--- src/rtl/error_calculation_pkg.sv ---
// Shared definitions for the best-candidate tracker: exception-class
// encoding of the 34-bit word, word width and the +infinity word.
package error_calculation_pkg;

  localparam int ELEMENT_WIDTH_DEF = 32;
  localparam int EXTRA_DEF         = 2;
  localparam int W                 = EXTRA_DEF + ELEMENT_WIDTH_DEF;

  // Exception class prefix. The encoding doubles as the magnitude rank:
  // zero < normal < infinity, with NaN sorting above everything.
  localparam logic [1:0] EXN_ZERO   = 2'b00;
  localparam logic [1:0] EXN_NORMAL = 2'b01;
  localparam logic [1:0] EXN_INF    = 2'b10;
  localparam logic [1:0] EXN_NAN    = 2'b11;

  localparam logic [W-1:0] POS_INF = {EXN_INF, 32'h7F80_0000};

endpackage

--- src/rtl/error_calculation_mag_less.sv ---
// fp_mag_less: combinational |a| < |b| for the {exn, sign, exp, frac} word.
// Sign is ignored; classes order zero < normal < inf (< NaN); only two
// normals look at {exp, frac}. Equal magnitudes return 0.
module fp_mag_less
  import error_calculation_pkg::*;
#(
  parameter int ELEMENT_WIDTH = 32,
  parameter int Extra         = 2
) (
  input  logic [Extra+ELEMENT_WIDTH-1:0] a,
  input  logic [Extra+ELEMENT_WIDTH-1:0] b,
  output logic                           less
);
  localparam int WW = Extra + ELEMENT_WIDTH;

  logic [1:0]               exn_a, exn_b;
  logic [ELEMENT_WIDTH-2:0] mag_a, mag_b;
  logic                     unused_sign;

  assign exn_a       = a[WW-1 -: 2];
  assign exn_b       = b[WW-1 -: 2];
  assign mag_a       = a[ELEMENT_WIDTH-2:0];
  assign mag_b       = b[ELEMENT_WIDTH-2:0];
  assign unused_sign = a[ELEMENT_WIDTH-1] ^ b[ELEMENT_WIDTH-1];

  // Class rank first; the payload only matters between two normals.
  always_comb begin
    less = 1'b0;
    if (exn_a != exn_b)          less = (exn_a < exn_b);
    else if (exn_a == EXN_NORMAL) less = (mag_a < mag_b);
  end

endmodule

--- src/rtl/error_calculation.sv ---
// Best-candidate tracker. Weight batches stream in one per clock against a
// free-running batch counter; on the last batch the live error is compared
// with the stored best and, if strictly smaller in magnitude, the assembled
// weight vector and error are latched. Outputs are pure registers.
module error_calculation
  import error_calculation_pkg::*;
#(
  parameter int ELEMENT_WIDTH         = 32,
  parameter int Extra                 = 2,
  parameter int Num_Unknowns          = 2,
  parameter int Num_Unknown_Per_Batch = 1
) (
  input  logic                                                clk,
  input  logic                                                rst,
  input  logic [Extra+ELEMENT_WIDTH-1:0]                      current_err,
  input  logic [(Extra+ELEMENT_WIDTH)*Num_Unknown_Per_Batch-1:0] current_weights,
  output logic [(Extra+ELEMENT_WIDTH)*Num_Unknowns-1:0]       Best_weights,
  output logic [Extra+ELEMENT_WIDTH-1:0]                      Best_error
);
  localparam int WW  = Extra + ELEMENT_WIDTH;
  localparam int P   = Num_Unknown_Per_Batch;
  localparam int N   = Num_Unknowns;
  localparam int B   = N / P;
  localparam int BW  = WW * P;
  localparam int BCW = (B > 1) ? $clog2(B) : 1;
  localparam logic [BCW-1:0] BC_LAST = BCW'(B - 1);
  localparam logic [WW-1:0]  RST_ERR = WW'(POS_INF);

  logic [BCW-1:0]        bc;
  logic                  last;
  logic [B-1:0][BW-1:0]  wbuf;
  logic [WW*N-1:0]       cand;
  logic                  cur_less;
  logic                  upd;
  logic                  unused_slot;

  assign last = (bc == BC_LAST);

  // Free-running batch position, wraps after the last batch.
  always_ff @(posedge clk or negedge rst) begin
    if (!rst)      bc <= '0;
    else if (last) bc <= '0;
    else           bc <= bc + 1'b1;
  end

  // Every batch is parked in its slot; only slots 0..B-2 are read back,
  // the last slot is bypassed by the live input.
  always_ff @(posedge clk or negedge rst) begin
    if (!rst) wbuf     <= '0;
    else      wbuf[bc] <= current_weights;
  end

  assign unused_slot = ^wbuf[B-1];

  // Batch 0 lands in the most-significant slice of the candidate.
  for (genvar k = 0; k < B; k++) begin : g_asm
    if (k == B - 1) begin : g_live
      assign cand[BW*(B-1-k) +: BW] = current_weights;
    end else begin : g_buf
      assign cand[BW*(B-1-k) +: BW] = wbuf[k];
    end
  end

  fp_mag_less #(
    .ELEMENT_WIDTH (ELEMENT_WIDTH),
    .Extra         (Extra)
  ) u_cmp (
    .a    (current_err),
    .b    (Best_error),
    .less (cur_less)
  );

  // NaN is excluded explicitly so a NaN can never become the best.
  assign upd = last && (current_err[WW-1 -: 2] != EXN_NAN) && cur_less;

  // Strictly-better candidates replace the stored best; ties keep the old one.
  always_ff @(posedge clk or negedge rst) begin
    if (!rst) begin
      Best_error   <= RST_ERR;
      Best_weights <= '0;
    end else if (upd) begin
      Best_error   <= current_err;
      Best_weights <= cand;
    end
  end

endmodule

--- config.mk ---
export PLATFORM = ihp-sg13g2
export DESIGN_NAME = error_calculation
export DESIGN_NICKNAME = d
export VERILOG_FILES = /design/src/rtl/error_calculation_pkg.sv /design/src/rtl/error_calculation_mag_less.sv /design/src/rtl/error_calculation.sv
export SDC_FILE = /design/constraint.sdc
export NUM_CORES = 1
export LEC_CHECK = 0
export BUFFER_PORTS_ARGS = -buffer_cell sg13g2_buf_4
export CAP_MARGIN = 20
export CORE_UTILIZATION = 45
export DETAILED_ROUTE_END_ITERATION = 10
export PLACE_DENSITY = 0.79
export SETUP_SLACK_MARGIN = 0.3
export SYNTH_ARGS = -nofsm -noshare
export SYNTH_HDL_FRONTEND = slang
export SYNTH_SLANG_ARGS = --single-unit
--- constraint.sdc ---
create_clock -name clk -period 1.4 [get_ports clk]
set_input_delay 0.14 -clock clk [delete_from_list [all_inputs] [get_ports clk]]
set_output_delay 0.14 -clock clk [all_outputs]
set_load 0.05 [all_outputs]
## Word level (Yosys, flattened, before mapping)

Cells that the tools add are included.

| cells by class | value |
|---|---|
| magnitude comparators | 4 |
| muxes and demuxes | 6 |
| shift-type cells | 0 |
| add/subtract/negate cells | 1 |
| equal/unequal tests | 3 |
| multiply operators | 0 |
| divide/modulo/power cells | 0 |
| reductions and logical operators | 3 |
| bitwise logic cells | 0 |

Operator list:

| cell | number |
|---|---|
| 68-bit bitwise mux | 1 |
| 34-bit demux with 1-bit select | 1 |
| 34-bit two-way mux | 1 |
| 31-bit < comparator | 1 |
| 1-bit logical AND | 3 |
| 1-bit two-way mux | 3 |
| 2-bit by 1-bit equality test with 1-bit output (second input constant) | 1 |
| 1-bit by 2-bit < comparator with 1-bit output (second input constant) | 1 |
| 2-bit < comparator | 1 |
| 2-bit != test | 1 |
| 2-bit != test (second input constant) | 1 |
| 1-bit adder (second input constant) | 1 |
| 1-bit greater-or-equal comparator (second input constant) | 1 |

| word-level totals | value |
|---|---|
| register bits | 171 |
| logic and storage cells | 22 |
| bits of input ports | 70 |
| memories kept | 0 |
| bits in writable memories | 0 |
| bits in latches | 0 |
| memory bits (read-only) | 0 |

## Depth between registers and ports, before layout

Gate-level depths: netlist of the first run.

| logic depth | value |
|---|---|
| depth in word-level cells | 5 |
| gate-level depth with buffers | 11 |

## Modules after synthesis

Synthesis of the first run repeated with hierarchy kept, for this count alone.

| unflattened totals | value |
|---|---|
| cell total of the unflattened synthesis | 445 |
| area, all modules | 11125.7 sq um |

Modules (own cells, without submodules):

| module | instances | cells each | area an instance (sq um) | sequential area each (sq um) |
|---|---|---|---|---|
| error_calculation | 1 | 311 | 9848.6 | 6711.5 |
| fp_mag_less | 1 | 134 | 1277.2 | 0.0 |

## Worst setup path before layout of the first run

OpenSTA, ideal clock, no wires.

| timing path | value |
|---|---|
| kind | reg-to-reg |
| start point | reg Best_error[32] |
| end point | reg Best_error[27] |
| arrival | 1.460 ns |
| setup slack | -0.192 ns |
| clock period less this slack | 1.592 ns |
| stages on the path, launching flop included | 12 |
| cells stage by stage | dfrbpq_1 > nor2b_2 > nand3_1 > or3_1 > a221oi_1 > buf_4 > a21o_2 > buf_8 > buf_16 > buf_16 > or4_1 > nand4_1 |

| on the way | value |
|---|---|
| word-level cells in the longest chain between the ends | 3 |
| elaborated cells between the ends (all ways) | 4 |
| those cells by class | order compare: 1; eq/ne: 1; mux: 1; reduce/logical: 1 |

RTL lines:

| item | line | text |
|---|---|---|
| start: declaration | error_calculation.sv:18 | `output logic [Extra+ELEMENT_WIDTH-1:0] Best_error` |
| start signal: assignment | error_calculation.sv:82 | `Best_error <= current_err;` |
| 2-bit < comparator / 2-bit != test (equally long branches) | error_calculation_mag_less.sv:29 | `if (exn_a != exn_b) less = (exn_a < exn_b);` |
| 1-bit two-way mux (*) | error_calculation_mag_less.sv:29 |  |
| 1-bit logical AND (*) | error_calculation.sv:74 | `assign upd = last && (current_err[WW-1 -: 2] != EXN_NAN) && cur_less;` |

Every way passes the cells marked *; elsewhere a longest branch is shown, timed or not.
A chain may end at the register's enable or synchronous reset.

## Final worst setup path of the first run

| timing path | value |
|---|---|
| start point | reg Best_error[30] |
| end point | reg Best_weights[28] |

| on the way | value |
|---|---|
| word-level cells in the longest chain between the ends | 4 |

RTL lines:

| item | line | text |
|---|---|---|
| 31-bit < comparator | error_calculation_mag_less.sv:30 | `else if (exn_a == EXN_NORMAL) less = (mag_a < mag_b);` |
| 1-bit two-way mux | error_calculation_mag_less.sv:30 |  |
| 1-bit two-way mux | error_calculation_mag_less.sv:29 |  |
| 1-bit logical AND | error_calculation.sv:74 |  |
| end signal: assignment | error_calculation.sv:83 | `Best_weights <= cand;` |
| end: declaration | error_calculation.sv:17 | `output logic [(Extra+ELEMENT_WIDTH)*Num_Unknowns-1:0] Best_weights,` |

Every way passes these cells.

==> impl_results.md, run 1 <==
* Syn-to-layout area delta at 55.37%
* Design Area, Final at 0.02687 mm^2
* DR WL Metal3 at 19490 um
* Max Slew Vio Count at 0
* Detail Route Antenna Nets at 0
* Reg2reg end: Best_weights[28]$_DFFE_PN0P_
* Post-synthesis register bit count at 137
* Leak at 998.8 nW
* Post-synthesis mux area share at 0.03568
* Post-Route WL at 47860 um
* # Taps at 0
* CTS H-tree depth at 5
* Status: finished, violations left
* Filler cells at 1579
* Synth area leader: dfrbpq_1
* Post-DP HPWL at 33330 um
* Clk slew on worst S/H paths at 0.03 ns
* Final worst path period share at 1.224
* Gr usage total at 0.1146
* TritonCTS clock tree: built
* Post-Route Utilization at 0.7135
* Routed wl Metal4 at 3069 um
* I/O Pins at 172
* Unique masters post-synth at 35
* Metal2 WL at 25290 um
* Drc violations at 0
* Synth Instances at 1127
* Setup TNS at -23.38 ns
* First-pass GRT wire length at 73880 um
* Max-fanout violation count at 1
* Die area at 0.05338 mm^2
* Setup violators final at 101
* Hold Path Depth at 3
* Worst path required time at 1.63 ns
* Max frequency at 583.7 MHz
* Remaining global-route overflow at 0
* DR top layer: Metal5
* Final hold viol count at 0
* Routed len/inst at 28.78 um
* Overall Power at 25.31 mW
* Area after DPL at 0.02209 mm^2
* Sw frac at 0.3419
* Starting Density at 0.4592
* CP Max Fanout at 8
* Vias at 11073
* Final WS setup at -0.3131 ns
* VDD IR-drop max at 19.92 mV
* Worst hold path type: in -> reg
* Die H at 231.0 um
* Worst setup EP type: flip-flop
* Worst slack, placed at -0.4091 ns
* CTS Sinks at 137
* Yosys warns at 1
* Slew margin rel. at 0.8840
* Arr. time, crit path at 1.94 ns
* Vias/cell at 6.658
* Antenna diode count at 0
* TritonCTS buffer count at 49
* Share of cells above drive strength 1 at 0.2766
* Most common cell in the netlist: nand3_1
* Fin crit period at 1.713 ns
* Area fraction of the dominant cell type after synthesis at 0.3882
* Avg Inst Size Synth at 15.35 um^2
* Register area share after synthesis at 0.3882
* Flop pwr share at 0.324
* Synth cell count leaders: 206 x nand3_1, 137 x dfrbpq_1, 119 x inv_1
* Ys flop type: dfrbpq_1
* Vias in the first global route at 10770
* Syn nets at 1197
* Setup crit start: Best_error[30]$_DFFE_PN1P_
* Violated checks: fanout limit, setup timing
* R2R depth at 12
* Complex-gate fraction of the synthesized area at 0.08393
* Unrepaired setup endpoints after global routing: true
* Post-Syn Area at 0.01729 mm^2
* R2R setup slack at -0.31 ns
* XOR/XNOR share of the synthesized area at 0.009234
* Initial antenna violation count at 0
* Die Width at 231.0 um
* Clk buf depth at 3
* Cell Int Power at 16.66 mW
* Largest net degree at the start of global routing at 17
* Layout net count at 1724
* Clock share of power at 0.196
* Pwr per Cell Area at 942.0 mW/mm^2
* CP Class: reg -> reg
* Max-cap violations at 0
* Critical R2R Launch: Best_error[30]$_DFFE_PN1P_
* First-pass detailed-route iteration total at 5
* Placer congestion estimate at 0.5337
* Top post-synthesis cells by area: dfrbpq_1 39%, nand3_1 11%, or4_1 8.6%
* Startpoint types: flip-flop
* Comb pwr share at 0.480
* Row Count at 51
* I/O Buffers at 171
* DRT iter0 DRCs at 756
* Hold Path Sink: Best_error[7]$_DFFE_PN0P_
* Hold Crit Start: current_err[7]
* Largest family of logic cells by synthesized area: simple AND/OR/NAND/NOR gates
* Clock Skews at 0.008830 ns
* Fraction of the mapped netlist area in simple logic gates at 0.3433
* P_sw at 8.654 mW
* Core area at 0.03766 mm^2
* Root Buffer: buf_8
* Clock latency at the later pin of the worst-skew pair at 0.38 ns
* Worst-Margin Slew at 0.2908 ns
-- metrics by stage --
stage,hold slack [ns],instances
after CTS,0.01275,1656
after floorplan,0.2370,1127
after detailed placement,0.3205,1539
after global routing,0.02375,1663
final,0.03475,1663
after global placement,0.3031,1535
-- cell type report --
type / instances / area, um^2 / area share
Clock buffer: 51 / 1519 / 0.05652
Clock inverter: 9 / 48.99 / 0.001823
Timing Repair Buffer: 598 / 9700 / 0.3610
Multi-Input combinational cell: 749 / 8208 / 0.3055
Inverter: 119 / 653.2 / 0.02431
Sequential cell: 137 / 6742 / 0.2509
-- per-layer routing --
metal,up-vias,GRT usage
Metal5,-,0
Metal4,6,0.003811
Metal3,533,0.1669
Metal2,5191,0.3026
Metal1,5343,-
-- worst max-delay path by stage --
stage	endpoint	cells past startpoint
floorplan	Best_error[30]$_DFFE_PN1P_	11
global placement	Best_weights[39]$_DFFE_PN0P_	11
detailed placement	Best_weights[19]$_DFFE_PN0P_	12
CTS	Best_error[11]$_DFFE_PN0P_	11
global route	Best_error[13]$_DFFE_PN0P_	12
finish	Best_weights[28]$_DFFE_PN0P_	12
-- power by group through the flow --
stage / sequential (mW) / combinational (mW) / clock, mW
floorplan: 10.1 / 4.12 / 0
global placement: 8.16 / 9.97 / 0
global route: 8.34 / 12.9 / 5.21
detailed placement: 8.20 / 10.2 / 0
finish: 8.20 / 12.1 / 4.97
CTS: 8.16 / 11.3 / 4.97
-- sequential cells by signal, summed over array words and instances, names as in the netlist --
name / cells
bc: 1
cand: 34
Best_weights: 68
Best_error: 34
-- critical path: stages, from the launching register on --
cell and delay (ns):
dfrbpq_2 0.20, and2_2 0.09, or4_1 0.22, nor2_1 0.08, a221oi_1 0.10, buf_1 0.10
a21o_2 0.18, buf_8 0.10, buf_16 0.08, buf_8 0.08, buf_8 0.08, a22oi_1 0.11
nand4_1 0.13
-- logic make-up (layout without fill, tap and decap cells) --
logic type	Yosys count	count (layout)
AND/OR/NAND/NOR	571	571
buffers and inverters	241	777
flip-flops	137	137
AO/OA/AOI/OAI	133	133
multiplexers	34	34
XOR/XNOR	11	11
-- what timing repair did --
| action | in CTS | in global routing |
|---|---|---|
| pin swaps | 102 | 66 |
| hold buffers | 37 | 0 |
| setup buffers | 20 | 7 |
| setup endpoints to repair | 112 | 106 |
| hold endpoints to repair | 60 | 0 |
| resized for setup | 159 | 59 |
-- placed cells by master (no fill, tap or decap), drive strengths merged, types with 7 or more instances in the layout --
cell	n
dfrbpq	137
inv	128
nand4	104
mux2	34
nor2	10
o21ai	11
buf	612
and2	104
nand2b	18
nand3	206
a22oi	106
or4	102
nor2b	7
nand2	7
dlygate4sd3	37
xnor2	8
No activity file was read; power rests on OpenSTA's default activity.
==> run 2: changes to the inputs <==
--- a/config.mk
+++ b/config.mk
@@ -9,6 +9,7 @@
 export CAP_MARGIN = 20
 export CORE_UTILIZATION = 45
 export DETAILED_ROUTE_END_ITERATION = 10
+export MAX_ROUTING_LAYER = Metal4
 export PLACE_DENSITY = 0.79
 export SETUP_SLACK_MARGIN = 0.3
 export SYNTH_ARGS = -nofsm -noshare
==> constraint.sdc (replaced) <==
create_clock -name clk -period 1.4 [get_ports clk]
set_input_delay 0.14 -clock clk [delete_from_list [all_inputs] [get_ports clk]]
set_output_delay 0.14 -clock clk [all_outputs]
set_load 0.01 [all_outputs]
==> run 2 against run 1 <==
Die area unchanged; count of clock-buffer cells in the layout decreased by 2; clock skew decreased by 0.0014 ns; the flow still finishes with violations (fanout limit, setup timing); register-to-register slack improved by 0.04 ns; clock power decreased by 1%; combinational power decreased by 17%; critical endpoint is now Best_weights[11]$_DFFE_PN0P_; highest routed layer is now Metal4; global-route usage increased by 4.3 points.
==> impl_results.md, run 2 (synthesis gave the netlist of run 1 again) <==
* Detail Route Antenna Nets at 0
* Die H at 231.0 um
* Vias/cell at 6.700
* Crit path cell chain: a22oi_1 > o21ai_1 > a21o_1 > a221oi_1 > buf_1 > buf_2 > and3_2 > buf_16 > buf_16 > buf_16 > nand3_1 > nand4_1
* Cell mode on critical path: buf_16
* First-pass detailed-route iteration total at 5
* Clk buf depth at 3
* Startpoint types: flip-flop
* TritonCTS buffer count at 49
* CTS Sinks at 137
* Core area at 0.03766 mm^2
* CTS H-tree depth at 5
* DR top layer: Metal4
* Layout net count at 1725
* Drc violations at 0
* Die Width at 231.0 um
* Filler cells at 1544
* VDD IR-drop max at 13.25 mV
* Clock latency at the later pin of the worst-skew pair at 0.37 ns
* Critical path buffers and inverters at 5
* Pwr per Cell Area at 873.9 mW/mm^2
* Max stage delay cell, worst path: dfrbpq_2
* Leak at 1021 nW
* Setup violators final at 101
* Max frequency at 597.6 MHz
* Commonest non-fill, non-tap cell in the layout: buf_4
* Max reg flops at 68
* R2R setup slack at -0.27 ns
* TritonCTS clock tree: built
* # Taps at 0
* Gr usage total at 0.1580
* Row Count at 51
* Inst Count DP at 1543
* Final WS setup at -0.2734 ns
* Status: finished, violations left
* Biggest register: Best_weights
* Worst hold path type: in -> reg
* WHS at 0.02776 ns
* Vias in the first global route at 10715
* Routed len/inst at 29.38 um
* Antenna diode count at 0
* First-pass GRT wire length at 74000 um
* DR WL Metal3 at 19890 um
* Largest delay share family, worst path: buffers and inverters
* Syn-to-layout area delta at 53.73%
* Post-DP HPWL at 33770 um
* Fin cells at 1662
* Root Buffer: buf_8
* Die area at 0.05338 mm^2
* Metal2 WL at 25470 um
* DRT iter0 DRCs at 878
* Violated checks: fanout limit, setup timing
* Unrepaired setup endpoints after global routing: true
* Starting Density at 0.4592
* Fin crit period at 1.673 ns
* Max-fanout violation count at 1
* CP Class: reg -> reg
* Clock Skews at 0.007409 ns
* Vias at 11135
* Worst setup EP type: flip-flop
* Commonest cells after routing, fill and taps aside: 209 x buf_4, 206 x nand3_1, 174 x buf_1
* Max Slew Vio Count at 0
* CP Max Fanout at 8
* Largest net degree at the start of global routing at 17
* Routed wl Metal4 at 3474 um
* Final worst path period share at 1.195
* Initial antenna violation count at 0
* Remaining global-route overflow at 0
* Worst path required time at 1.64 ns
* Placer congestion estimate at 0.6618
* Share of cells above drive strength 1 at 0.2792
* Arr. time, crit path at 1.91 ns
* I/O Buffers at 171
* Worst-Margin Slew at 0.2550 ns
* Overall Power at 23.24 mW
* I/O Pins at 172
* Slew margin rel. at 0.8983
* Final hold viol count at 0
* Post-Route WL at 48830 um
* CP peak stage delay at 0.19 ns
* Max-cap violations at 0
* Clk slew on worst S/H paths at 0.03 ns
[run 2: cell count changes in the layout (fill, tap and decap cells not counted), moves of 2 or more]
| cell | previous run | this run |
|---|---|---|
| buf_4 | 190 | 209 |
| buf_16 | 79 | 65 |
| buf_1 | 184 | 174 |
| buf_8 | 103 | 111 |
| dfrbpq_1 | 120 | 128 |
| dfrbpq_2 | 17 | 9 |
| buf_2 | 56 | 53 |
| inv_2 | 3 | 0 |
| nor2_1 | 9 | 6 |
| nor2_2 | 1 | 4 |
| inv_1 | 125 | 127 |
[run 2: tightest hold or removal path: stages]
cell and delay (ns):
buf_4 0.07, nand3_1 0.04, nand4_1 0.09
[run 2: power breakdown]
group          switching, mW  total [mW]  internal, mW
clock network           1.50        4.90          3.40
registers              0.866        8.22          7.36
logic                   4.35        10.1          5.76
[run 2: metrics by stage]
step	area [um^2]	setup WS [ns]	util	setup TNS (ns)
global placement	21930	-0.3085	0.5822	-21.03
floorplan	17340	-0.04146	-	-2.786
finish	26590	-0.2734	0.7060	-22.02
global route	26590	-0.4142	0.7060	-33.68
CTS	25330	-0.2076	0.6726	-17.82
detailed placement	21950	-0.4549	0.5829	-27.10
[run 2: what timing repair did]
action / in CTS / in global routing
resized for setup: 138 / 98
setup buffers: 18 / 7
pin swaps: 55 / 113
endpoints found under the hold margin: 61 / 0
hold buffers: 36 / 0
setup endpoints to repair: 109 / 117
[run 2: final timing paths]
path	endpoint	cells after the start	startpoint
hold / removal	Best_error[15]$_DFFE_PN0P_	3	current_err[15]
setup reg to reg	Best_weights[11]$_DFFE_PN0P_	12	Best_error[24]$_DFFE_PN1P_
max in group asynchronous	Best_weights[62]$_DFFE_PN0P_	3	rst
min in group asynchronous	Best_weights[13]$_DFFE_PN0P_	2	rst
hold reg to reg	cand[66]$_DFFE_PN0N_	1	cand[66]$_DFFE_PN0N_
setup / recovery	Best_weights[11]$_DFFE_PN0P_	12	Best_error[24]$_DFFE_PN1P_
[run 2: metal layers]
metal   vias up  global-route usage
Metal3      665              0.1657
Metal4        0            0.002838
Metal1     5322                   -
Metal2     5148              0.3033
Metal5        -                   -
[run 2: layout make-up]
| type | count | area [um^2] | area share |
|---|---|---|---|
| clock buffers | 49 | 1504 | 0.05657 |
| inverters | 119 | 653.2 | 0.02457 |
| repair buffers | 599 | 9428 | 0.3546 |
| flip-flops and latches | 137 | 6728 | 0.2530 |
| clock inverters | 9 | 48.99 | 0.001843 |
| multi-input cells | 749 | 8226 | 0.3094 |
==> run 3: changes to the inputs <==
--- a/config.mk
+++ b/config.mk
@@ -8,9 +8,10 @@
 export BUFFER_PORTS_ARGS = -buffer_cell sg13g2_buf_4
 export CAP_MARGIN = 20
 export CORE_UTILIZATION = 45
+export CTS_CLUSTER_SIZE = 6
 export DETAILED_ROUTE_END_ITERATION = 10
 export MAX_ROUTING_LAYER = Metal4
-export PLACE_DENSITY = 0.79
+export PLACE_DENSITY = 0.76
 export SETUP_SLACK_MARGIN = 0.3
 export SYNTH_ARGS = -nofsm -noshare
 export SYNTH_HDL_FRONTEND = slang
==> run 3 against run 2 <==
The flow still finishes with violations (fanout limit, setup timing); largest cell class unchanged; clock power is 1% higher; sequential share of layout area is 0.64 points higher; clock skew is 0.0011 ns lower; final cell count hardly changed; maximum frequency is 4.6% lower; setup slack worse by 0.080 ns; highest routed layer unchanged; wire length is 4.2% lower; via count is 3.1% lower; flip-flop and latch count stayed put; non-clock buffer count is 1 higher.
==> impl_results.md, run 3 (synthesis gave the netlist of run 1 again) <==
* Startpoint types: flip-flop
* Max Slew Vio Count at 0
* Worst-Margin Slew at 0.2712 ns
* Reg2reg end: Best_error[9]$_DFFE_PN0P_
* VDD IR-drop max at 21.49 mV
* Largest net degree at the start of global routing at 17
* Final WS setup at -0.3538 ns
* Status: finished, violations left
* Die area at 0.05338 mm^2
* Biggest register: Best_weights
* Routed wl Metal4 at 2381 um
* Inst Count DP at 1549
* CP peak stage delay at 0.29 ns
* CTS Sinks at 137
* CP Max Fanout at 8
* R2R setup slack at -0.35 ns
* Post-Route WL at 46790 um
* Max reg flops at 68
* Violated checks: fanout limit, setup timing
* Max stage delay cell, worst path: a221oi_1
* Largest delay share family, worst path: compound AO/OA/AOI/OAI gates
* Final worst path period share at 1.253
* Gr usage total at 0.1557
* DRT iter0 DRCs at 879
* Setup violators final at 101
* Row Count at 51
* Metal2 WL at 25200 um
* Die Width at 231.0 um
* Worst path required time at 1.65 ns
* Antenna diode count at 0
* Max-fanout violation count at 1
* Leak at 1027 nW
* Remaining global-route overflow at 0
* Commonest cells after routing, fill and taps aside: 216 x buf_4, 206 x nand3_1, 191 x buf_1
* Setup crit end: Best_error[9]$_DFFE_PN0P_
* CP Class: reg -> reg
* Overall Power at 23.82 mW
* Critical R2R Launch: Best_error[4]$_DFFE_PN0P_
* Routed len/inst at 28.13 um
* Core area at 0.03766 mm^2
* Clk slew on worst S/H paths at 0.03 ns
* Crit path cell chain: nand2b_1 > o21ai_1 > a221oi_1 > o21ai_1 > a221oi_1 > buf_8 > buf_8 > buf_16 > buf_16 > buf_16 > buf_1 > nand3_1 > nand4_1
* Root Buffer: buf_8
* Max-cap violations at 0
* Slew margin rel. at 0.8918
* Critical path depth at 13
* Layout net count at 1726
* First-pass GRT wire length at 72480 um
* TritonCTS clock tree: built
* Syn-to-layout area delta at 49.87%
* Clk buf depth at 3
* Unrepaired setup endpoints after global routing: true
* Critical path buffers and inverters at 6
* Pwr per Cell Area at 918.9 mW/mm^2
* Vias/cell at 6.485
* First-pass detailed-route iteration total at 5
* I/O Pins at 172
* Die H at 231.0 um
* Final hold viol count at 0
* TritonCTS buffer count at 49
* # Taps at 0
* Clock latency at the later pin of the worst-skew pair at 0.37 ns
* Arr. time, crit path at 2.00 ns
* Initial antenna violation count at 0
* R2R depth at 13
* Max frequency at 570.2 MHz
* Commonest non-fill, non-tap cell in the layout: buf_4
* Clock Skews at 0.006278 ns
* Post-DP HPWL at 33300 um
* Cell mode on critical path: buf_16
* Starting Density at 0.4592
* Drc violations at 0
* Vias at 10785
* DR WL Metal3 at 19210 um
* Vias in the first global route at 10493
* Detail Route Antenna Nets at 0
* Fin cells at 1663
* CTS H-tree depth at 5
* Worst setup EP type: flip-flop
* Setup crit start: Best_error[4]$_DFFE_PN0P_
* I/O Buffers at 171
* Fin crit period at 1.754 ns
* Placer congestion estimate at 0.6500
* Share of cells above drive strength 1 at 0.2646
* Worst hold path type: in -> reg
-- run 3: cell types whose count changed in the layout (fill, tap and decap cells not counted), moves of 2 or more --
cell and delta:
buf_1 +17, buf_16 -15, buf_8 -9, buf_4 +7, dlygate4sd3_1 +3, buf_2 -2
dfrbpq_1 +2, dfrbpq_2 -2, nor4_1 +2, nor4_2 -2
-- run 3: metrics by stage --
step / util / setup WS [ns] / setup TNS (ns) / hold WS (ns) / cell area [um^2]
after floorplan: - / -0.04146 / -2.786 / 0.2370 / 17340
after global placement: 0.5865 / -0.2012 / -16.12 / 0.3313 / 22090
after detailed placement: 0.5871 / -0.3626 / -23.59 / 0.3321 / 22110
after CTS: 0.6724 / -0.2428 / -20.31 / 0.0009860 / 25320
after global routing: 0.6883 / -0.4439 / -34.17 / 0.06080 / 25920
final: 0.6883 / -0.3538 / -25.19 / 0.07845 / 25920
-- run 3: worst min-delay path by stage --
stage / start / end / slack, ns / cells after the start
after floorplan: rst / Best_error[0]$_DFFE_PN0P_ / 0.24 / 0
after global routing: current_err[28] / Best_error[28]$_DFFE_PN1P_ / 0.06 / 4
after global placement: cand[34]$_DFFE_PN0N_ / cand[34]$_DFFE_PN0N_ / 0.33 / 1
final: current_err[28] / Best_error[28]$_DFFE_PN1P_ / 0.08 / 4
after detailed placement: cand[65]$_DFFE_PN0N_ / cand[65]$_DFFE_PN0N_ / 0.33 / 1
after CTS: current_err[7] / Best_error[7]$_DFFE_PN0P_ / 0.001 / 3
-- run 3: cell type report --
type / instances / area, um^2
Inverter: 119 / 647.7
Multi-Input combinational cell: 749 / 8205
Timing Repair Buffer: 600 / 8791
Clock inverter: 9 / 48.99
Fill cell: 1670 / 11740
Clock buffer: 49 / 1504
Sequential cell: 137 / 6724
-- run 3: power by group --
part / total [mW] / switching [mW] / internal [mW]
clock network: 4.95 / 1.54 / 3.41
logic: 10.7 / 4.35 / 6.33
registers: 8.18 / 0.830 / 7.35
-- run 3: what timing repair did --
item | CTS | global route
hold buffers | 38 | 1
hold endpoints to repair | 56 | 1
setup buffers | 9 | 8
resized for setup | 104 | 38
pin swaps | 95 | 70
setup endpoints to repair | 118 | 112
-- run 3: worst min-delay path, stage by stage --
cell and delay [ns]:
buf_4 0.06, inv_1 0.06, a22oi_1 0.07, nand4_1 0.05
-- run 3: per-layer routing --
layer / vias to the layer above / GRT usage / part of all wire
Metal1: 5317 / - / -
Metal2: 5029 / 0.2993 / 0.54
Metal3: 439 / 0.1619 / 0.41
Metal4: 0 / 0.004378 / 0.051
Metal5: - / - / 0
